The PDK used here is IHP SG13G2 with a modified .lib file: the timing, capacitance and power values were changed, while the .lef, .gds and wire RC files are unchanged. All results below are for the modified .lib, and differ from what the original PDK gives.

**src/rtl/alu_pkg.sv**
```systemverilog
// Shared types for the UART ALU packet sequencer: opcode bytes, arithmetic
// unit encoding, sequencer states and the fixed header length.
package alu_pkg;

   typedef enum logic [7:0] {
      OPC_MUL  = 8'h88,
      OPC_ADD  = 8'hA0,
      OPC_DIV  = 8'hD0,
      OPC_ECHO = 8'hEC
   } opcode_e;

   typedef enum logic [1:0] {
      ALU_ADD = 2'd0,
      ALU_MUL = 2'd1,
      ALU_DIV = 2'd2
   } alu_op_e;

   typedef enum logic [3:0] {
      IDLE,
      HDR_RSV,
      LEN_LO,
      LEN_HI,
      ECHO,
      LOAD,
      ISSUE,
      WAIT_RES,
      SEND,
      DRAIN
   } state_e;

   localparam logic [15:0] HdrLen = 16'd4;

   function automatic logic is_arith(input logic [7:0] opc);
      return (opc == OPC_ADD) || (opc == OPC_MUL) || (opc == OPC_DIV);
   endfunction

   // Unknown opcodes never reach ISSUE, so their mapping is irrelevant.
   function automatic alu_op_e to_alu_op(input logic [7:0] opc);
      if (opc == OPC_MUL) return ALU_MUL;
      if (opc == OPC_DIV) return ALU_DIV;
      return ALU_ADD;
   endfunction

endpackage

```
**src/rtl/alu_ctrl_byte_word_pack.sv**
```systemverilog
// byte_word_pack: gathers four bytes LSB first into a 32-bit word and flags
// the cycle in which the fourth byte arrives (word_o is valid in that cycle).
module byte_word_pack (
   input  logic        clk_i,
   input  logic        rst_ni,
   input  logic        clear_i,
   input  logic        shift_i,
   input  logic [7:0]  byte_i,
   output logic [31:0] word_o,
   output logic        word_done_o
);

   logic [23:0] low_bytes_q;
   logic [1:0]  count_q;

   always_ff @(posedge clk_i or negedge rst_ni) begin
      if (!rst_ni) begin
         low_bytes_q <= '0;
         count_q     <= '0;
      end else if (clear_i) begin
         low_bytes_q <= '0;
         count_q     <= '0;
      end else if (shift_i) begin
         low_bytes_q <= {byte_i, low_bytes_q[23:8]};
         count_q     <= count_q + 2'd1;
      end
   end

   assign word_o      = {byte_i, low_bytes_q};
   assign word_done_o = shift_i && (count_q == 2'd3);

endmodule

```
**src/rtl/alu_ctrl.sv**
```systemverilog
// alu_ctrl: parses UART packets, sequences operand pairs through the shared
// arithmetic unit and returns the result or echo. Optional: ALU_CTRL_TIMEOUT_EN.
module alu_ctrl
   import alu_pkg::*;
#(
   parameter int unsigned TimeoutCycles = 120000
) (
   input  logic        clk_i,
   input  logic        rst_ni,
   input  logic [7:0]  rx_data_i,
   input  logic        rx_valid_i,
   output logic        rx_ready_o,
   output logic [7:0]  tx_data_o,
   output logic        tx_valid_o,
   input  logic        tx_ready_i,
   output logic [1:0]  op_code_o,
   output logic [31:0] op_a_o,
   output logic [31:0] op_b_o,
   output logic        op_valid_o,
   input  logic        op_ready_i,
   input  logic [31:0] res_i,
   input  logic        res_valid_i
);

   state_e      state_q, state_d;
   logic [7:0]  opcode_q;
   logic [7:0]  len_lo_q;
   logic [15:0] remaining_q;
   logic [31:0] acc_q;
   logic [31:0] op_b_q;
   logic        have_acc_q;
   logic [1:0]  send_idx_q;

   logic        rx_hs;
   logic        tx_hs;
   logic [15:0] len_full;
   logic [15:0] rem_init;
   logic        last_byte;
   logic [31:0] packed_word;
   logic        word_done;
   logic        timeout_hit;

   assign rx_hs     = rx_valid_i && rx_ready_o;
   assign tx_hs     = tx_valid_o && tx_ready_i;
   assign len_full  = {rx_data_i, len_lo_q};
   assign rem_init  = (len_full < HdrLen) ? 16'd0 : (len_full - HdrLen);
   assign last_byte = (remaining_q == 16'd1);

   // rx_ready_o is constant 1 in LOAD, so rx_valid_i alone qualifies the
   // shift; this keeps the packer off the rx_ready_o combinational path.
   byte_word_pack u_pack (
      .clk_i       (clk_i),
      .rst_ni      (rst_ni),
      .clear_i     (state_q == LEN_HI),
      .shift_i     ((state_q == LOAD) && rx_valid_i),
      .byte_i      (rx_data_i),
      .word_o      (packed_word),
      .word_done_o (word_done)
   );

`ifdef ALU_CTRL_TIMEOUT_EN
   logic [31:0] idle_cnt_q;
   logic        timed_state;

   assign timed_state = state_q inside {HDR_RSV, LEN_LO, LEN_HI, LOAD, DRAIN};

   always_ff @(posedge clk_i or negedge rst_ni) begin
      if (!rst_ni) begin
         idle_cnt_q <= '0;
      end else if (!timed_state || rx_hs) begin
         idle_cnt_q <= '0;
      end else begin
         idle_cnt_q <= idle_cnt_q + 32'd1;
      end
   end

   assign timeout_hit = timed_state && !rx_hs && (idle_cnt_q >= 32'(TimeoutCycles - 1));
`else
   logic unused_timeout_cfg;
   assign unused_timeout_cfg = ^TimeoutCycles;
   assign timeout_hit        = 1'b0;
`endif

   always_ff @(posedge clk_i or negedge rst_ni) begin
      if (!rst_ni) begin
         state_q <= IDLE;
      end else begin
         state_q <= state_d;
      end
   end

   always_comb begin
      state_d    = state_q;
      rx_ready_o = 1'b0;
      tx_valid_o = 1'b0;
      tx_data_o  = 8'h00;
      op_valid_o = 1'b0;
      case (state_q)
         IDLE: begin
            rx_ready_o = 1'b1;
            if (rx_valid_i) state_d = HDR_RSV;
         end
         HDR_RSV: begin
            rx_ready_o = 1'b1;
            if (rx_valid_i) state_d = LEN_LO;
         end
         LEN_LO: begin
            rx_ready_o = 1'b1;
            if (rx_valid_i) state_d = LEN_HI;
         end
         LEN_HI: begin
            rx_ready_o = 1'b1;
            if (rx_valid_i) begin
               if (opcode_q == OPC_ECHO) begin
                  state_d = (rem_init == 16'd0) ? IDLE : ECHO;
               end else if (is_arith(opcode_q)) begin
                  state_d = (rem_init == 16'd0) ? SEND : LOAD;
               end else begin
                  state_d = (rem_init == 16'd0) ? IDLE : DRAIN;
               end
            end
         end
         ECHO: begin
            tx_data_o  = rx_data_i;
            tx_valid_o = rx_valid_i;
            rx_ready_o = tx_ready_i;
            if (rx_valid_i && tx_ready_i && last_byte) state_d = IDLE;
         end
         LOAD: begin
            rx_ready_o = 1'b1;
            if (rx_valid_i) begin
               if (word_done && have_acc_q) begin
                  state_d = ISSUE;
               end else if (last_byte) begin
                  state_d = SEND;
               end
            end
         end
         ISSUE: begin
            op_valid_o = 1'b1;
            if (op_ready_i) state_d = WAIT_RES;
         end
         WAIT_RES: begin
            if (res_valid_i) state_d = (remaining_q == 16'd0) ? SEND : LOAD;
         end
         SEND: begin
            tx_valid_o = 1'b1;
            tx_data_o  = acc_q[{send_idx_q, 3'b000} +: 8];
            if (tx_ready_i && (send_idx_q == 2'd3)) state_d = IDLE;
         end
         DRAIN: begin
            rx_ready_o = 1'b1;
            if (rx_valid_i && last_byte) state_d = IDLE;
         end
         default: state_d = IDLE;
      endcase
      if (timeout_hit) state_d = IDLE;
      // Outputs must read as their reset values while reset is held.
      if (!rst_ni) begin
         rx_ready_o = 1'b0;
         tx_valid_o = 1'b0;
         tx_data_o  = 8'h00;
         op_valid_o = 1'b0;
      end
   end

   always_ff @(posedge clk_i or negedge rst_ni) begin
      if (!rst_ni) begin
         opcode_q    <= '0;
         len_lo_q    <= '0;
         remaining_q <= '0;
         acc_q       <= '0;
         op_b_q      <= '0;
         have_acc_q  <= 1'b0;
         send_idx_q  <= '0;
      end else begin
         case (state_q)
            IDLE: begin
               if (rx_hs) opcode_q <= rx_data_i;
            end
            LEN_LO: begin
               if (rx_hs) len_lo_q <= rx_data_i;
            end
            LEN_HI: begin
               if (rx_hs) begin
                  remaining_q <= rem_init;
                  acc_q       <= '0;
                  have_acc_q  <= 1'b0;
                  send_idx_q  <= '0;
               end
            end
            ECHO, DRAIN: begin
               if (rx_hs) remaining_q <= remaining_q - 16'd1;
            end
            LOAD: begin
               if (rx_hs) begin
                  remaining_q <= remaining_q - 16'd1;
                  if (word_done) begin
                     if (have_acc_q) begin
                        op_b_q <= packed_word;
                     end else begin
                        acc_q      <= packed_word;
                        have_acc_q <= 1'b1;
                     end
                  end
               end
            end
            WAIT_RES: begin
               if (res_valid_i) acc_q <= res_i;
            end
            SEND: begin
               if (tx_hs) send_idx_q <= send_idx_q + 2'd1;
            end
            default: ;
         endcase
      end
   end

   assign op_code_o = to_alu_op(opcode_q);
   assign op_a_o    = acc_q;
   assign op_b_o    = op_b_q;

endmodule

```
**config.mk**
```make
export PLATFORM = ihp-sg13g2
export DESIGN_NAME = alu_ctrl
export DESIGN_NICKNAME = d
export VERILOG_FILES = /design/src/rtl/alu_pkg.sv /design/src/rtl/alu_ctrl_byte_word_pack.sv /design/src/rtl/alu_ctrl.sv
export SDC_FILE = /design/constraint.sdc
export NUM_CORES = 1
export LEC_CHECK = 0
export BUFFER_PORTS_ARGS = -buffer_cell sg13g2_buf_1
export CAP_MARGIN = 20
export CELL_PAD_IN_SITES_DETAIL_PLACEMENT = 1
export CELL_PAD_IN_SITES_GLOBAL_PLACEMENT = 2
export CORE_UTILIZATION = 41
export CTS_CLUSTER_SIZE = 8
export DETAILED_ROUTE_END_ITERATION = 10
export LIB_FILES = /design/modified/sg13g2_stdcell_typ_1p20V_25C.lib
export PLACE_DENSITY_LB_ADDON = 0.2
export SETUP_SLACK_MARGIN = 0.1
export SLEW_MARGIN = 10
export SYNTH_ARGS = -nofsm -noshare
export SYNTH_HDL_FRONTEND = slang
export SYNTH_SLANG_ARGS = --single-unit
```
**constraint.sdc**
```tcl
create_clock -name clk_i -period 2.95 [get_ports clk_i]
set_input_delay 0.295 -clock clk_i [delete_from_list [all_inputs] [get_ports clk_i]]
set_output_delay 0.295 -clock clk_i [all_outputs]
set_load 0.01 [all_outputs]
```
**ihp-sg13g2_excerpts/config.mk**
```make
# Excerpt of ihp-sg13g2/config.mk
# A value set with ?= is a default, which the design's own settings replace.
export DONT_USE_CELLS += \
sg13g2_lgcp_1 \
sg13g2_sighold \
sg13g2_slgcp_1 \
sg13g2_dfrbp_2
export IO_PLACER_V ?= Metal2
export IO_PLACER_H ?= Metal3
export CORE_MARGIN ?= 17.5
export PLACE_DENSITY ?= 0.65
export MIN_ROUTING_LAYER    ?= Metal2
export MAX_ROUTING_LAYER    ?= Metal5
```
**ihp-sg13g2_excerpts/tech.lef**
```lef
# Excerpt of ihp-sg13g2/lef/sg13g2_tech.lef
LAYER Metal1
  TYPE ROUTING ;
  DIRECTION HORIZONTAL ;
  PITCH 0.42 ;
  WIDTH 0.16 ;
END Metal1
LAYER Metal2
  TYPE ROUTING ;
  DIRECTION VERTICAL ;
  PITCH 0.48 ;
  WIDTH 0.20 ;
END Metal2
LAYER Metal3
  TYPE ROUTING ;
  DIRECTION HORIZONTAL ;
  PITCH 0.42 ;
  WIDTH 0.20 ;
END Metal3
LAYER Metal4
  TYPE ROUTING ;
  DIRECTION VERTICAL ;
  PITCH 0.48 ;
  WIDTH 0.20 ;
END Metal4
LAYER Metal5
  TYPE ROUTING ;
  DIRECTION HORIZONTAL ;
  PITCH 0.42 ;
  WIDTH 0.20 ;
END Metal5
# Excerpt of ihp-sg13g2/lef/sg13g2_stdcell.lef
SITE CoreSite
  CLASS CORE ;
  SIZE 0.48 BY 3.78 ;
END CoreSite
```
**ihp-sg13g2_excerpts/setRC.tcl**
```tcl
# Excerpt of ihp-sg13g2/setRC.tcl
# kohm/um and pF/um, for estimates until the routed wires are extracted.
set_layer_rc -layer Metal2 -resistance 2.53519E-03 -capacitance 1.69121E-04
set_layer_rc -layer Metal3 -resistance 1.54329E-03 -capacitance 1.82832E-04
set_layer_rc -layer Metal4 -resistance 6.31424E-04 -capacitance 1.66454E-04
set_layer_rc -layer Metal5 -resistance 6.84051E-04 -capacitance 8.57431E-05
set_wire_rc -signal -resistance 2.07259E-03 -capacitance 1.73072E-04
set_wire_rc -clock -resistance 2.48603E-03 -capacitance 1.44812E-04
```
**ihp-sg13g2_excerpts/modified/cells.lib**
```liberty
/* modified .lib (not the original values) */
/* An excerpt, not the whole library; the values are the modified ones that the flow read. It holds,
   for a selection of cell families, the type with the most total area after synthesis of run 1. It
   also covers part of the worst setup path after layout of run 1. Delay tables are given for some
   arcs of that path, cut to the rows and columns near its slews and loads. Where several tables fit
   an arc's edges, the slowest sets its delay; tables that set no delay on this path are left out.
   The other tables are samples, cut to their first index points. Everything else is left out. */
/* /design/modified/sg13g2_stdcell_typ_1p20V_25C.lib (modified) */
library (sg13g2_stdcell_typ_1p20V_25C) {
  delay_model : table_lookup;
  capacitive_load_unit (1,pf);
  leakage_power_unit : "1pW";
  time_unit : "1ns";
  voltage_unit : "1V";
  nom_voltage : 1.2;
  power_lut_template (POWER_7x7ds1) {
    variable_1 : input_transition_time;
    variable_2 : total_output_net_capacitance;
  }
  lu_table_template (TIMING_DELAY_7x7ds1) {
    variable_1 : input_net_transition;
    variable_2 : total_output_net_capacitance;
  }
  power_lut_template (passive_POWER_7x1ds1) {
    variable_1 : input_transition_time;
  }
  cell (sg13g2_a22oi_1) {
    area : 10.8486;
    cell_leakage_power : 49.9914;
    pin (Y) {
      direction : "output";
      function : "!((A1*A2)+(B1*B2))";
      max_capacitance : 0.3;
      timing () {
        related_pin : "A1";
        timing_sense : negative_unate;
        timing_type : combinational;
        cell_rise (TIMING_DELAY_7x7ds1) {
          index_1 ("0.0186, 0.0966");
          index_2 ("0.001, 0.0234");
          values ( \
            "0.0389342, 0.133596", \
            "0.0590602, 0.157576" \
          );
        }
      }
    }
    pin (A1) {
      direction : "input";
      capacitance : 0.00341397;
    }
    pin (A2) {
      direction : "input";
      capacitance : 0.00340526;
    }
    pin (B1) {
      direction : "input";
      capacitance : 0.00334166;
    }
    pin (B2) {
      direction : "input";
      capacitance : 0.00331693;
    }
  }
  cell (sg13g2_and2_1) {
    area : 9.072;
    cell_leakage_power : 49.5396;
    pin (X) {
      direction : "output";
      function : "(A*B)";
      max_capacitance : 0.3;
    }
    pin (A) {
      direction : "input";
      capacitance : 0.00269511;
    }
    pin (B) {
      direction : "input";
      capacitance : 0.00268829;
    }
  }
  cell (sg13g2_and2_2) {
    area : 10.8864;
    pin (X) {
      direction : "output";
      function : "(A*B)";
      max_capacitance : 0.6;
      timing () {
        related_pin : "B";
        timing_sense : positive_unate;
        timing_type : combinational;
        cell_rise (TIMING_DELAY_7x7ds1) {
          index_1 ("0.0186, 0.0966, 0.174");
          index_2 ("0.001, 0.0468, 0.078");
          values ( \
            "0.0941561, 0.178998, 0.226988", \
            "0.130785, 0.216396, 0.264445", \
            "0.157623, 0.245146, 0.29325" \
          );
        }
      }
    }
    pin (A) {
      direction : "input";
      capacitance : 0.00269096;
    }
    pin (B) {
      direction : "input";
      capacitance : 0.00270641;
    }
  }
  cell (sg13g2_buf_1) {
    area : 7.2576;
    cell_leakage_power : 48.5395;
    pin (X) {
      direction : "output";
      function : "A";
      max_capacitance : 0.3;
      timing () {
        related_pin : "A";
        timing_sense : positive_unate;
        timing_type : combinational;
        cell_rise (TIMING_DELAY_7x7ds1) {
          index_1 ("0.174, 0.3294, 0.6408");
          index_2 ("0.0648, 0.108");
          values ( \
            "0.243337, 0.345484", \
            "0.270127, 0.372155", \
            "0.309091, 0.41074" \
          );
        }
      }
    }
    pin (A) {
      direction : "input";
      capacitance : 0.0027387;
    }
  }
  cell (sg13g2_dfrbpq_1) {
    area : 48.9888;
    cell_leakage_power : 357.361;
    pin (Q) {
      direction : "output";
      function : "IQ";
      max_capacitance : 0.3;
      timing () {
        related_pin : "CLK";
        timing_sense : non_unate;
        timing_type : rising_edge;
        cell_fall (TIMING_DELAY_7x7ds1) {
          index_1 ("0.0186, 0.0966");
          index_2 ("0.001, 0.0234, 0.039");
          values ( \
            "0.166628, 0.225847, 0.263229", \
            "0.207246, 0.266601, 0.304131" \
          );
        }
      }
    }
    pin (CLK) {
      direction : "input";
      capacitance : 0.00240962;
      internal_power () {
        rise_power (passive_POWER_7x1ds1) {
          index_1 ("0.0186, 0.0966, 0.174");
          values ( \
            "0.0178958, 0.01727, 0.0173128" \
          );
        }
      }
    }
    pin (D) {
      direction : "input";
      capacitance : 0.00123507;
    }
    pin (RESET_B) {
      direction : "input";
      capacitance : 0.00442539;
    }
    ff (IQ,IQN) {
      clear : "RESET_B'";
      clocked_on : "CLK";
      next_state : "D";
    }
  }
  cell (sg13g2_inv_1) {
    area : 5.4432;
    cell_leakage_power : 25.8313;
    pin (Y) {
      direction : "output";
      function : "!(A)";
      max_capacitance : 0.3;
      timing () {
        related_pin : "A";
        timing_sense : negative_unate;
        timing_type : combinational;
        cell_rise (TIMING_DELAY_7x7ds1) {
          index_1 ("0.0186, 0.0966");
          index_2 ("0.001, 0.0234, 0.039");
          values ( \
            "0.0152179, 0.0628237, 0.0948214", \
            "0.0294767, 0.0942605, 0.127533" \
          );
        }
      }
    }
    pin (A) {
      direction : "input";
      capacitance : 0.00349829;
    }
  }
  cell (sg13g2_mux2_1) {
    area : 18.144;
    cell_leakage_power : 184.754;
    pin (X) {
      direction : "output";
      function : "(!S*A0)+(S*A1)";
      max_capacitance : 0.3;
      timing () {
        related_pin : "S";
        timing_sense : negative_unate;
        timing_type : combinational;
        when : "(A0 * !A1)";
        cell_fall (TIMING_DELAY_7x7ds1) {
          index_1 ("0.174, 0.3294");
          index_2 ("0.001, 0.0234");
          values ( \
            "0.195199, 0.261745", \
            "0.22602, 0.292661" \
          );
        }
      }
      internal_power () {
        related_pin : "S";
        rise_power (POWER_7x7ds1) {
          index_1 ("0.0186, 0.0966");
          index_2 ("0.001, 0.0234");
          values ( \
            "0.0109829, 0.0114434", \
            "0.0108724, 0.0113095" \
          );
        }
      }
    }
    pin (A0) {
      direction : "input";
      capacitance : 0.00339227;
    }
    pin (A1) {
      direction : "input";
      capacitance : 0.00351922;
    }
    pin (S) {
      direction : "input";
      capacitance : 0.00616138;
    }
  }
  cell (sg13g2_nand3_1) {
    area : 9.072;
    cell_leakage_power : 30.5147;
    pin (Y) {
      direction : "output";
      function : "!(A*B*C)";
      max_capacitance : 0.3;
      timing () {
        related_pin : "C";
        timing_sense : negative_unate;
        timing_type : combinational;
        cell_fall (TIMING_DELAY_7x7ds1) {
          index_1 ("0.0186, 0.0966, 0.174");
          index_2 ("0.001, 0.0234");
          values ( \
            "0.0422918, 0.14246", \
            "0.0613407, 0.165585", \
            "0.0739179, 0.185135" \
          );
        }
      }
    }
    pin (A) {
      direction : "input";
      capacitance : 0.00264939;
    }
    pin (B) {
      direction : "input";
      capacitance : 0.00276873;
    }
    pin (C) {
      direction : "input";
      capacitance : 0.00274084;
    }
  }
  cell (sg13g2_nor2_1) {
    area : 7.2576;
    cell_leakage_power : 29.8525;
    pin (Y) {
      direction : "output";
      function : "!(A+B)";
      max_capacitance : 0.3;
    }
    pin (A) {
      direction : "input";
      capacitance : 0.00261498;
    }
    pin (B) {
      direction : "input";
      capacitance : 0.00251039;
    }
  }
  cell (sg13g2_nor2b_2) {
    area : 12.7008;
    pin (Y) {
      direction : "output";
      function : "!(A+!B_N)";
      max_capacitance : 0.6;
      timing () {
        related_pin : "A";
        timing_sense : negative_unate;
        timing_type : combinational;
        cell_rise (TIMING_DELAY_7x7ds1) {
          index_1 ("0.0186, 0.0966");
          index_2 ("0.001, 0.0468, 0.078");
          values ( \
            "0.0319508, 0.173595, 0.267376", \
            "0.0533575, 0.210333, 0.304259" \
          );
        }
      }
    }
    pin (A) {
      direction : "input";
      capacitance : 0.00487762;
    }
    pin (B_N) {
      direction : "input";
      capacitance : 0.0023052;
    }
  }
  cell (sg13g2_o21ai_1) {
    area : 9.072;
    cell_leakage_power : 65.8528;
    pin (Y) {
      direction : "output";
      function : "!((A1+A2)*B1)";
      max_capacitance : 0.3;
      timing () {
        related_pin : "A1";
        timing_sense : negative_unate;
        timing_type : combinational;
        cell_rise (TIMING_DELAY_7x7ds1) {
          index_1 ("0.0966, 0.174");
          index_2 ("0.039, 0.0648, 0.108");
          values ( \
            "0.330942, 0.49227, 0.762104", \
            "0.356537, 0.518057, 0.787887" \
          );
        }
      }
      internal_power () {
        related_pin : "B1";
        rise_power (POWER_7x7ds1) {
          index_1 ("0.0186, 0.0966");
          index_2 ("0.001, 0.0234");
          values ( \
            "0.00264099, 0.00344187", \
            "0.00240182, 0.0030738" \
          );
        }
      }
    }
    pin (A1) {
      direction : "input";
      capacitance : 0.00397843;
    }
    pin (A2) {
      direction : "input";
      capacitance : 0.00394191;
    }
    pin (B1) {
      direction : "input";
      capacitance : 0.00378736;
    }
  }
  cell (sg13g2_or4_1) {
    area : 14.5152;
    cell_leakage_power : 70.7421;
    pin (X) {
      direction : "output";
      function : "(A+B+C+D)";
      max_capacitance : 0.3;
      timing () {
        related_pin : "A";
        timing_sense : positive_unate;
        timing_type : combinational;
        cell_rise (TIMING_DELAY_7x7ds1) {
          index_1 ("0.0186, 0.0966, 0.174");
          index_2 ("0.001, 0.0234, 0.039");
          values ( \
            "0.0547155, 0.111125, 0.146915", \
            "0.0896103, 0.145896, 0.181698", \
            "0.113723, 0.171009, 0.20668" \
          );
        }
      }
    }
    pin (A) {
      direction : "input";
      capacitance : 0.00307954;
    }
    pin (B) {
      direction : "input";
      capacitance : 0.00297161;
    }
    pin (C) {
      direction : "input";
      capacitance : 0.00293262;
    }
    pin (D) {
      direction : "input";
      capacitance : 0.00283493;
    }
  }
  cell (sg13g2_xnor2_1) {
    area : 14.5152;
    cell_leakage_power : 70.1161;
    pin (Y) {
      direction : "output";
      function : "!(A^B)";
      max_capacitance : 0.3;
      timing () {
        related_pin : "A";
        timing_sense : non_unate;
        timing_type : combinational;
        cell_rise (TIMING_DELAY_7x7ds1) {
          index_1 ("0.0186, 0.0966");
          index_2 ("0.001, 0.0234");
          values ( \
            "0.041885, 0.14354", \
            "0.0630921, 0.168309" \
          );
        }
      }
    }
    pin (A) {
      direction : "input";
      capacitance : 0.00657749;
    }
    pin (B) {
      direction : "input";
      capacitance : 0.00595332;
    }
  }
}
```
Results with the modified .lib:
After elaboration in Yosys (flattened, before gate mapping)
Index checks and enable logic that the tools add are counted.
{"block": "totals", "memories": 0, "ff_bits": 129, "elab_cells": 133, "mem_bits_rw": 0, "output_inout_bits": 77, "mem_bits_ro": 0, "latch_bits": 0, "input_bits": 46}
{"block": "op_classes", "n_lt_le_gt_ge": 1, "addsub": 4, "mux": 55, "multipliers": 0, "eq_ne": 33, "n_div": 0, "shift": 1, "bitwise": 0, "n_reduce_logical": 29}
{"op": "$mux 32", "count": 5}
{"op": "$pmux 32 s3", "count": 1}
{"op": "$mux 4", "count": 17}
{"op": "$mux 16", "count": 3}
{"op": "$mux 24", "count": 2}
{"op": "$pmux 4 s10", "count": 1}
{"op": "$eq 8x8->1 const B", "count": 4}
{"op": "$logic_not 16->1", "count": 2}
{"op": "$pmux 16 s2", "count": 1}
{"op": "$shiftx 32x6->8", "count": 1}
{"op": "$ne 2x2->1 const B", "count": 15}
{"op": "$eq 16x1->1 const B", "count": 1}
{"op": "$eq 4x3->1 const B", "count": 4}
{"op": "$lt 16x3->1 const B", "count": 1}
{"op": "$mux 2", "count": 8}
{"op": "$pmux 8 s2", "count": 1}
{"op": "$sub 16x1->16 const B", "count": 1}
{"op": "$sub 16x3->16 const B", "count": 1}
{"op": "$reduce_and 11->1", "count": 1}
{"op": "$mux 1", "count": 10}
{"op": "$logic_and 1x1->1", "count": 9}
{"op": "$eq 4x2->1 const B", "count": 2}
{"op": "$eq 4x4->1 const B", "count": 2}
{"op": "$mux 8", "count": 1}
{"op": "18 further kinds", "count": 29}

Longest topological paths before layout
Gate-level depths: netlist of run 1.
{"block": "logic_depth", "word_depth": 8, "mapped_depth": 10, "depth_no_buf": 6}

Cells and area by module
Synthesis of run 1 repeated with hierarchy kept, for this count alone.
{"block": "hier_totals", "hier_cells": 713, "hier_area_um2": 12428.3}
{"module": "alu_ctrl", "seq_area_each_um2": 5045.8, "cells_each": 592, "area_each_um2": 10256.5, "n_inst": 1}
{"module": "byte_word_pack", "seq_area_each_um2": 1273.7, "cells_each": 121, "area_each_um2": 2171.8, "n_inst": 1}

Worst setup path after synthesis of run 1
No wires, ideal clock.
{"block": "synth_timing", "path_kind": "reg-to-reg", "startpoint": "register state_q[2]", "endpoint": "register acc_q[24] (netlist: op_a_o[24])", "synth_period_minus_slack_ns": 1.391, "path_buffers": 4, "setup_ns": 0.132, "stages_incl_launch_ff": 11, "path_slack_ns": 1.559, "t_required_ns": 2.818, "t_arrival_ns": 1.259, "cell_sequence": "dfrbpq_1 buf_8 nor2b_2 and2_1 buf_8 and2_2 nand3_1 o21ai_1 buf_8 buf_16 mux2_1"}
{"block": "synth_between", "elab_chain_len": 7, "elab_cells_between_ends": 22, "classes_between": "eq/ne (12); mux (3); reduce/logical (7)"}
{"element": "start: declaration", "line_no": "alu_ctrl.sv:25", "source": "state_e state_q, state_d;"}
{"element": "start signal: assignment", "line_no": "alu_ctrl.sv:88", "source": "state_q <= state_d;"}
{"element": "$eq 4x3->1, or another cell as far along", "line_no": "alu_ctrl.sv:55, alu_ctrl.sv:98, alu_ctrl.sv:177"}
{"element": "$reduce_or 6->1 (no source line)"}
{"element": "$pmux 1 s2", "line_no": "alu_ctrl.sv:98", "source": "case (state_q)"}
{"element": "$mux 1", "line_no": "alu_ctrl.sv:159", "source": "if (!rst_ni) begin"}
{"element": "$logic_and 1x1->1", "line_no": "alu_ctrl.sv:43", "source": "assign rx_hs = rx_valid_i && rx_ready_o;"}
{"element": "$ne 2x2->1 (no source line)"}
{"element": "$reduce_and 6->1 (no source line)"}
{"element": "end signal: assignment", "line_no": "alu_ctrl.sv:202", "source": "acc_q <= packed_word;"}
{"element": "end signal: assignment", "line_no": "alu_ctrl.sv:209", "source": "if (res_valid_i) acc_q <= res_i;"}
{"element": "end: declaration", "line_no": "alu_ctrl.sv:29", "source": "logic [31:0] acc_q;"}
Parallel ways exist; a longest one is shown, timed or not.
A chain may end at the register's enable or synchronous reset.

Worst setup path in the final report of run 1
{"block": "layout_timing", "startpoint": "register state_q[3]", "endpoint": "register acc_q[2] (netlist: op_a_o[2])"}
The elaborated chain is that of the path after synthesis.

The excerpt's cells in the synthesized netlist of run 1
{"cell_type": "dfrbpq_1", "count": 129, "total_area_um2": 6319.6}
{"cell_type": "mux2_1", "count": 81, "total_area_um2": 1469.7}
{"cell_type": "o21ai_1", "count": 76, "total_area_um2": 689.5}
{"cell_type": "a22oi_1", "count": 47, "total_area_um2": 509.9}
{"cell_type": "inv_1", "count": 79, "total_area_um2": 430.0}
{"cell_type": "nand3_1", "count": 37, "total_area_um2": 335.7}
{"cell_type": "buf_1", "count": 46, "total_area_um2": 333.8}
{"cell_type": "nor2_1", "count": 34, "total_area_um2": 246.8}
{"cell_type": "or4_1", "count": 6, "total_area_um2": 87.1}
{"cell_type": "and2_1", "count": 8, "total_area_um2": 72.6}
{"cell_type": "xnor2_1", "count": 4, "total_area_um2": 58.1}
{"cell_type": "nor2b_2", "count": 1, "total_area_um2": 12.7}
{"cell_type": "and2_2", "count": 1, "total_area_um2": 10.9}
{"cell_type": "other types (19)", "count": 153, "total_area_um2": 1859.8}
{"cell_type": "all cells", "count": 702, "total_area_um2": 12435.9}

Cell delays on the worst setup path of the routed design of run 1
With extracted wires. A load is pins plus wire; the timer also models wire resistance, so a delay can differ from the table's value at that load.
{"block": "layout_launch", "path_kind": "reg-to-reg", "launch_clk_at_ns": 0.3256}
{"cell_type": "dfrbpq_1", "pins": "CLK to Q", "edges": "rise to fall", "input_wire_delay_ns": 0.0000, "input_transition_ns": 0.0186, "load_pF": 0.0234, "arc_delay_ns": 0.2254, "out_arrival_ns": 0.5511}
{"cell_type": "buf_1", "pins": "A to X", "edges": "fall to fall", "input_wire_delay_ns": 0.0003, "input_transition_ns": 0.0838, "load_pF": 0.0311, "arc_delay_ns": 0.1306, "out_arrival_ns": 0.6820}
{"cell_type": "nor2b_2", "pins": "A to Y", "edges": "fall to rise", "input_wire_delay_ns": 0.0000, "input_transition_ns": 0.0869, "load_pF": 0.0197, "arc_delay_ns": 0.1138, "out_arrival_ns": 0.7959}
{"cell_type": "and2_1", "pins": "A to X", "edges": "rise to rise", "input_wire_delay_ns": 0.0002, "input_transition_ns": 0.1081, "load_pF": 0.0172, "arc_delay_ns": 0.1658, "out_arrival_ns": 0.9619}
{"cell_type": "and2_2", "pins": "B to X", "edges": "rise to rise", "input_wire_delay_ns": 0.0003, "input_transition_ns": 0.0888, "load_pF": 0.0165, "arc_delay_ns": 0.1561, "out_arrival_ns": 1.1184}
{"cell_type": "nand3_1", "pins": "C to Y", "edges": "rise to fall", "input_wire_delay_ns": 0.0001, "input_transition_ns": 0.0579, "load_pF": 0.0165, "arc_delay_ns": 0.1225, "out_arrival_ns": 1.2410}
{"cell_type": "o21ai_1", "pins": "A1 to Y", "edges": "fall to rise", "input_wire_delay_ns": 0.0002, "input_transition_ns": 0.1257, "load_pF": 0.0486, "arc_delay_ns": 0.4002, "out_arrival_ns": 1.6414}
{"cell_type": "buf_1", "pins": "A to X", "edges": "rise to rise", "input_wire_delay_ns": 0.0008, "input_transition_ns": 0.4516, "load_pF": 0.0665, "arc_delay_ns": 0.2882, "out_arrival_ns": 1.9305}
{"cell_type": "mux2_1", "pins": "S to X", "edges": "rise to fall", "input_wire_delay_ns": 0.0022, "input_transition_ns": 0.2342, "load_pF": 0.0065, "arc_delay_ns": 0.2235, "out_arrival_ns": 2.1561}
{"block": "layout_path_end", "t_arrival_ns": 2.1562, "t_required_ns": 3.1466, "path_slack_ns": 0.9904}

Results with the modified .lib:
==> qor.yml, run 1 <==
peakVddDrop_mv: 5.67
synthSimpleGateAreaFrac: 0.131
synth_top_cells_by_area: "dfrbpq_1, mux2_1, o21ai_1"
cts_buffer_depth: 3
gr-total-overflow: 0
synth_comb_area_leader: "multiplexers"
synth_seq_area_share: 0.508
drive_above_1_share: 0.0580
syn-instance-count: 702
drc: 0
portBuffers: 122
fp.dieW_um: 209
clock_latency_ns: 0.33
multi_input_area_mm2: 0.00509
start_util: 0.421
avgSynthCellArea_um2: 17.7
yosysWarnings: 1
reg2reg_slack_ns: 0.99
fin_tns_setup_ns: 0
cp.required_ns: 3.15
std_cell_rows: 45
synth_most_common_cell: "dfrbpq_1"
synth_largest_area_cell: "dfrbpq_1"
core_area_mm2: 0.0296
cts_setup_buffers: 0
antenna_found_initial: 0
synth_xor_area_frac: 0.00584
synth_commonest_cells: "dfrbpq_1, mux2_1, inv_1"
cts_tree: "done"
worstSetupEndpointType: "flip-flop"
max-cap-violations: 0
grt_pass1_wl_mm: 48.1
yosys.cell_types.count: 32
grtUsageTotal: 0.0967
dieArea_mm2: 0.0438
clkPwrFrac: 0.328
antenna_cells: 0
wl_per_cell_um: 35.5
synth-compound-area-share: 0.129
clock-sinks: 129
critPathCapture: "op_a_o[2]"
violations: "max-fanout violations"
cp-start-kind: "flip-flop"
nWellTaps: 0
place_inst: 846
regArea_mm2: 0.00632
fp.dieH_um: 209
pwr-share-comb: 0.138
fill_cells: 1941
period_minus_slack_ns: 1.96
hold_start: "rx_data_i[2]"
slew_headroom: 0.806
synthMuxAreaShare: 0.143
startpoint: "state_q[3]"
p_int_mw: 7.15
vias: 5883
synth_seq_cells: 129
maxSlewViolCount: 0
routed_via_density: 6.57
hold_class: "in2reg"
drt_iter0_drc: 321
dp_hpwl_mm: 24.8
status: "complete, but fails checks"
dr.pass1.iters: 4
critical_path_class: "reg2reg"
r2r_end: "op_a_o[2]"
p_per_area_mw_per_mm2: 583
synthesis.area_mm2: 0.0124
fmax_ghz: 0.510
rr_startpoint: "state_q[3]"
fin_cells: 896
hold_violations: 0
ctsResizeCount: 0
ys.flop_type: "dfrbpq_1"
grt_pass1_vias: 6337
cts_root_buf: "buf_8"
cp.arrival_ns: 2.16
swShare: 0.172
ant_nets: 0
io_pins: 123
crit_fanout: 8
fin_crit_sh: 0.664
ctsHoldBuffers: 0
grt_setup_unrepaired: "false"
areaGrowthSynthToFinish_pct: 19.2
cts_buffers: 49
rr_worst_depth: 8
nNetsFinal: 943
totalWireLength_mm: 31.8
globalplace.congestion: 0.556
drv_fanout: 1
skew_ns: 0.00553
grt_max_degree: 17
cts_max_level: 5
pwr-share-seq: 0.534
synth.top_cell.area_share: 0.508
power.switching_mw: 1.49
tightest_slew_ns: 0.485
synth_nets: 748
clk_pin_slew_ns: 0.02
setup_viol: 0
p_leak_nw: 462
worst min-delay path by stage:
| stage | cells after the start | slack, ns | endpoint |
|---|---|---|---|
| 3_5_place_dp | 2 | 0.29 | remaining_q[12] |
| 4_1_cts | 3 | 0.18 | send_idx_q[0] |
| 2_1_floorplan | 2 | 0.27 | remaining_q[12] |
| 5_1_grt | 3 | 0.19 | send_idx_q[0] |
| 6_report | 3 | 0.20 | u_pack.low_bytes_q[18] |
| 3_3_place_gp | 2 | 0.29 | remaining_q[12] |
cell usage in the layout, fill, tap and decap left out, types with 29 or more instances in the layout:
cell / n
buf_8: 33
a22oi_1: 47
o21ai_1: 76
buf_1: 203
nor2_1: 34
nand3_1: 37
mux2_1: 81
a21oi_1: 29
inv_1: 79
dfrbpq_1: 129
registers in the layout (all words and copies together), names as in the netlist:
register / count
op_a_o: 32
op_b_o: 32
u_pack.low_bytes_q: 24
remaining_q: 16
len_lo_q: 8
opcode_q: 8
state_q: 4
send_idx_q: 2
u_pack.count_q: 2
have_acc_q: 1
metrics by stage:
stage	worst slack, ns	util	hold slack [ns]	power [mW]	area (um^2)
5_1_grt	0.845	0.501	0.189	8.86	14800
2_1_floorplan	1.56	-	0.270	5.53	12400
6_report	0.990	0.501	0.197	8.64	14800
3_5_place_dp	1.05	0.450	0.289	5.82	13300
3_3_place_gp	1.12	0.450	0.291	5.78	13300
4_1_cts	1.00	0.501	0.178	8.65	14800
routing by layer:
metal	wire, um	up-vias	GRT usage
Metal1	-	2957	-
Metal2	16100	2848	0.228
Metal3	15300	76	0.165
Metal4	363	2	0
Metal5	10	-	0
critical path, stage by stage (launching register included):
cell,delay (ns)
dfrbpq_1,0.23
buf_1,0.13
nor2b_2,0.11
and2_1,0.17
and2_2,0.16
nand3_1,0.12
o21ai_1,0.40
buf_1,0.29
mux2_1,0.22
logic make-up (layout without fill, tap and decap cells):
| group | Yosys count | count (layout) |
|---|---|---|
| multiplexers | 89 | 89 |
| AND/OR/NAND/NOR | 179 | 179 |
| buffers and inverters | 137 | 331 |
| flip-flops | 129 | 129 |
| XOR/XNOR | 5 | 5 |
| AO/OA/AOI/OAI | 163 | 163 |
power groups by stage:
stage / registers (mW) / clock network (mW) / logic (mW)
floorplan: 4.54 / 0 / 0.983
global placement: 4.62 / 0 / 1.15
detailed placement: 4.63 / 0 / 1.18
CTS: 4.61 / 2.84 / 1.19
global route: 4.64 / 2.93 / 1.29
finish: 4.61 / 2.83 / 1.20
layout make-up:
class | count | share of cell area
clock buffers | 50 | 0.102
inverters | 79 | 0.0290
multi-input cells | 436 | 0.344
flip-flops and latches | 129 | 0.426
repair buffers | 202 | 0.0989
No activity file was read; power rests on OpenSTA's default activity.
==> inputs of run 2 (changes only) <==
--- a/config.mk
+++ b/config.mk
@@ -5,11 +5,12 @@
 export SDC_FILE = /design/constraint.sdc
 export NUM_CORES = 1
 export LEC_CHECK = 0
+export ABC_AREA = 1
 export BUFFER_PORTS_ARGS = -buffer_cell sg13g2_buf_1
 export CAP_MARGIN = 20
 export CELL_PAD_IN_SITES_DETAIL_PLACEMENT = 1
 export CELL_PAD_IN_SITES_GLOBAL_PLACEMENT = 2
-export CORE_UTILIZATION = 41
+export CORE_UTILIZATION = 33
 export CTS_CLUSTER_SIZE = 8
 export DETAILED_ROUTE_END_ITERATION = 10
 export LIB_FILES = /design/modified/sg13g2_stdcell_typ_1p20V_25C.lib
==> constraint.sdc (replaced) <==
create_clock -name clk_i -period 1.6 [get_ports clk_i]
set_input_delay 0.16 -clock clk_i [delete_from_list [all_inputs] [get_ports clk_i]]
set_output_delay 0.16 -clock clk_i [all_outputs]
set_load 0.01 [all_outputs]
Results with the modified .lib:
==> qor.yml, run 2 <==
fp.dieW_um: 230  # +9.9%
vias: 6615  # +12%
drv_fanout: 1  # unchanged
wl_per_cell_um: 31.0  # -12%
synth_nets: 917  # +23%
cp.arrival_ns: 1.26  # -0.90 ns
path_common_cell: "nand2_1"
p_leak_nw: 662  # +43%
io_pins: 123  # unchanged
globalplace.congestion: 0.531  # -4.6%
synthesis.area_mm2: 0.0125  # +0.70%
grt_setup_unrepaired: "true"
hold_class: "in2reg"
maxSlewViolCount: 0  # unchanged
mostFrequentLayoutCell: "nand2_1"
critical_path_class: "reg2out"
fin_tns_setup_ns: 0  # unchanged
drc: 0  # unchanged
cpPeakStageDelay_ns: 0.23  # -0.17 ns
drt_iter0_drc: 333  # +3.7%
grtUsageTotal: 0.0873  # -0.00945
wl_metal4_um: 616  # +70%
fmax_ghz: 0.703
cts_buffer_depth: 3  # unchanged
tightest_slew_ns: 0.299  # -0.186 ns
yosysWarnings: 1  # unchanged
synth_seq_area_share: 0.505  # -0.00359
nNetsFinal: 1157  # +23%
peakVddDrop_mv: 39.7  # +600%
synth_most_common_cell: "nand2_1"
layout_common_cells: "nand2_1, buf_1, o21ai_1"
synth_seq_cells: 129  # unchanged
cts_buffers: 49  # unchanged
totalWireLength_mm: 34.5  # +8.4%
cp_top_family: "buffers and inverters"
cp_slowest_cell: "dfrbpq_1"
p_per_area_mw_per_mm2: 1220  # +110%
ant_nets: 0  # unchanged
worstSetupEndpointType: "output port"
max-cap-violations: 0  # unchanged
antenna_found_initial: 0  # unchanged
drive_above_1_share: 0.0964  # +0.0384
dieArea_mm2: 0.0528  # +21%
dpl_worst_slack_ns: 0.124  # -0.927 ns
hold_slack_ns: 0.0437  # -0.154 ns
areaGrowthSynthToFinish_pct: 21.8
avgSynthCellArea_um2: 14.4  # -19%
core_area_mm2: 0.0375  # +27%
portBuffers: 122  # unchanged
hold_violations: 0  # unchanged
fp.dieH_um: 230  # +9.9%
ys.flop_type: "dfrbpq_1"
period_minus_slack_ns: 1.42
clock-sinks: 129  # unchanged
cp.required_ns: 1.44  # -1.71 ns
status: "complete, but fails checks"
setup_viol: 0  # unchanged
dr.pass1.iters: 4  # unchanged
crit_buf_inv: 3  # +1
cp-start-kind: "flip-flop"
syn-instance-count: 871  # +24%
clk_pin_slew_ns: 0.02  # about the same
setup_ws_ns: 0.177  # -0.814 ns
violations: "max-fanout violations"
grt_max_degree: 17  # unchanged
std_cell_rows: 51  # +13%
synth.top_cell.area_share: 0.505  # -0.00359
nWellTaps: 0  # unchanged
synth_largest_area_cell: "dfrbpq_1"
wl_metal2_mm: 17.8  # +10%
skew_ns: 0.0126  # +0.00703 ns
routed_via_density: 5.96  # -9.2%
antenna_cells: 0  # unchanged
slew_headroom: 0.881  # +0.0741
wl_metal3_mm: 16.1  # +5.1%
yosys.cell_types.count: 29  # -9.4%
dp_hpwl_mm: 27.2  # +9.6%
synth_commonest_cells: "nand2_1, o21ai_1, inv_1"
cts_max_level: 5  # unchanged
cts_root_buf: "buf_8"
cts_tree: "done"
synth_top_cells_by_area: "dfrbpq_1, o21ai_1, nand2_1"
start_util: 0.334  # -0.0866
fin_crit_sh: 0.890
clock_latency_ns: 0.34  # about the same
gr-total-overflow: 0  # unchanged
crit_fanout: 8  # unchanged
cp_cell_sequence: "inv_1 > nand2_1 > nor2_2 > nand2_1 > buf_4 > o21ai_1 > buf_2"
grt_pass1_wl_mm: 51.3  # +6.5%
grt_pass1_vias: 7087  # +12%
[run 2: worst register-to-register path, stage delays in order, from the launching register on]
cell	delay (ns)
dfrbpq_1	0.25
nand2_2	0.08
nor2_2	0.10
inv_4	0.04
o21ai_1	0.08
inv_1	0.05
nor2_2	0.12
buf_1	0.10
nand2b_1	0.10
buf_2	0.13
buf_1	0.14
o21ai_1	0.10
[run 2: cells by family (layout without fill, tap and decap cells)]
group / after synthesis / after routing / synth area share
and+or+nand+nor: 328 / 328 / 0.210
AOI/OAI and AO/OA: 233 / 233 / 0.176
buffers and inverters: 180 / 419 / 0.107
DFF: 129 / 129 / 0.505
xor gates and xnor gates: 1 / 1 / 0.00116
[run 2: worst paths after layout]
check | slack (ns) | from | cells past startpoint | end
max | 0.18 | state_q[2] | 7 | tx_data_o[5]
min | 0.04 | res_i[24] | 5 | op_a_o[24]
max reg2reg | 0.19 | state_q[2] | 11 | op_b_o[5]
min reg2reg | 0.28 | remaining_q[15] | 2 | remaining_q[15]
max in group asynchronous | 0.74 | rst_ni | 5 | op_a_o[3]
min in group asynchronous | 0.24 | rst_ni | 2 | opcode_q[1]
[run 2: stage by stage]
stage / instances / power [mW] / utilization / cell area, um^2
floorplan: 871 / 12.4 / - / 12500
global placement: 1052 / 13.3 / 0.364 / 13600
detailed placement: 1052 / 13.3 / 0.364 / 13600
CTS: 1102 / 18.6 / 0.404 / 15200
global route: 1110 / 19.4 / 0.407 / 15300
finish: 1110 / 18.7 / 0.407 / 15300
[run 2: layout make-up]
class / count / area (um^2)
inverters: 136 / 760
multi-input cells: 562 / 4870
fillers: 2730 / 22200
clock buffers: 50 / 1510
flip-flops and latches: 129 / 6330
repair buffers: 233 / 1790
[run 2: repair_timing]
item                                    4_1_cts  5_1_grt
gates resized for setup                       3       18
hold buffers                                  0        0
pin swaps                                     2        5
endpoints found under the setup margin        8       73
setup buffers                                 0        8
[run 2: power breakdown]
part	total (mW)	switching (mW)	internal, mW
clock	5.30	1.35	3.95
combinational	3.43	2.06	1.36
sequential	9.93	0.553	9.38
[run 2: layer usage]
layer / GRT usage / share of wire
Metal5: 0 / 0
Metal2: 0.208 / 0.52
Metal4: 0 / 0.018
Metal3: 0.146 / 0.47
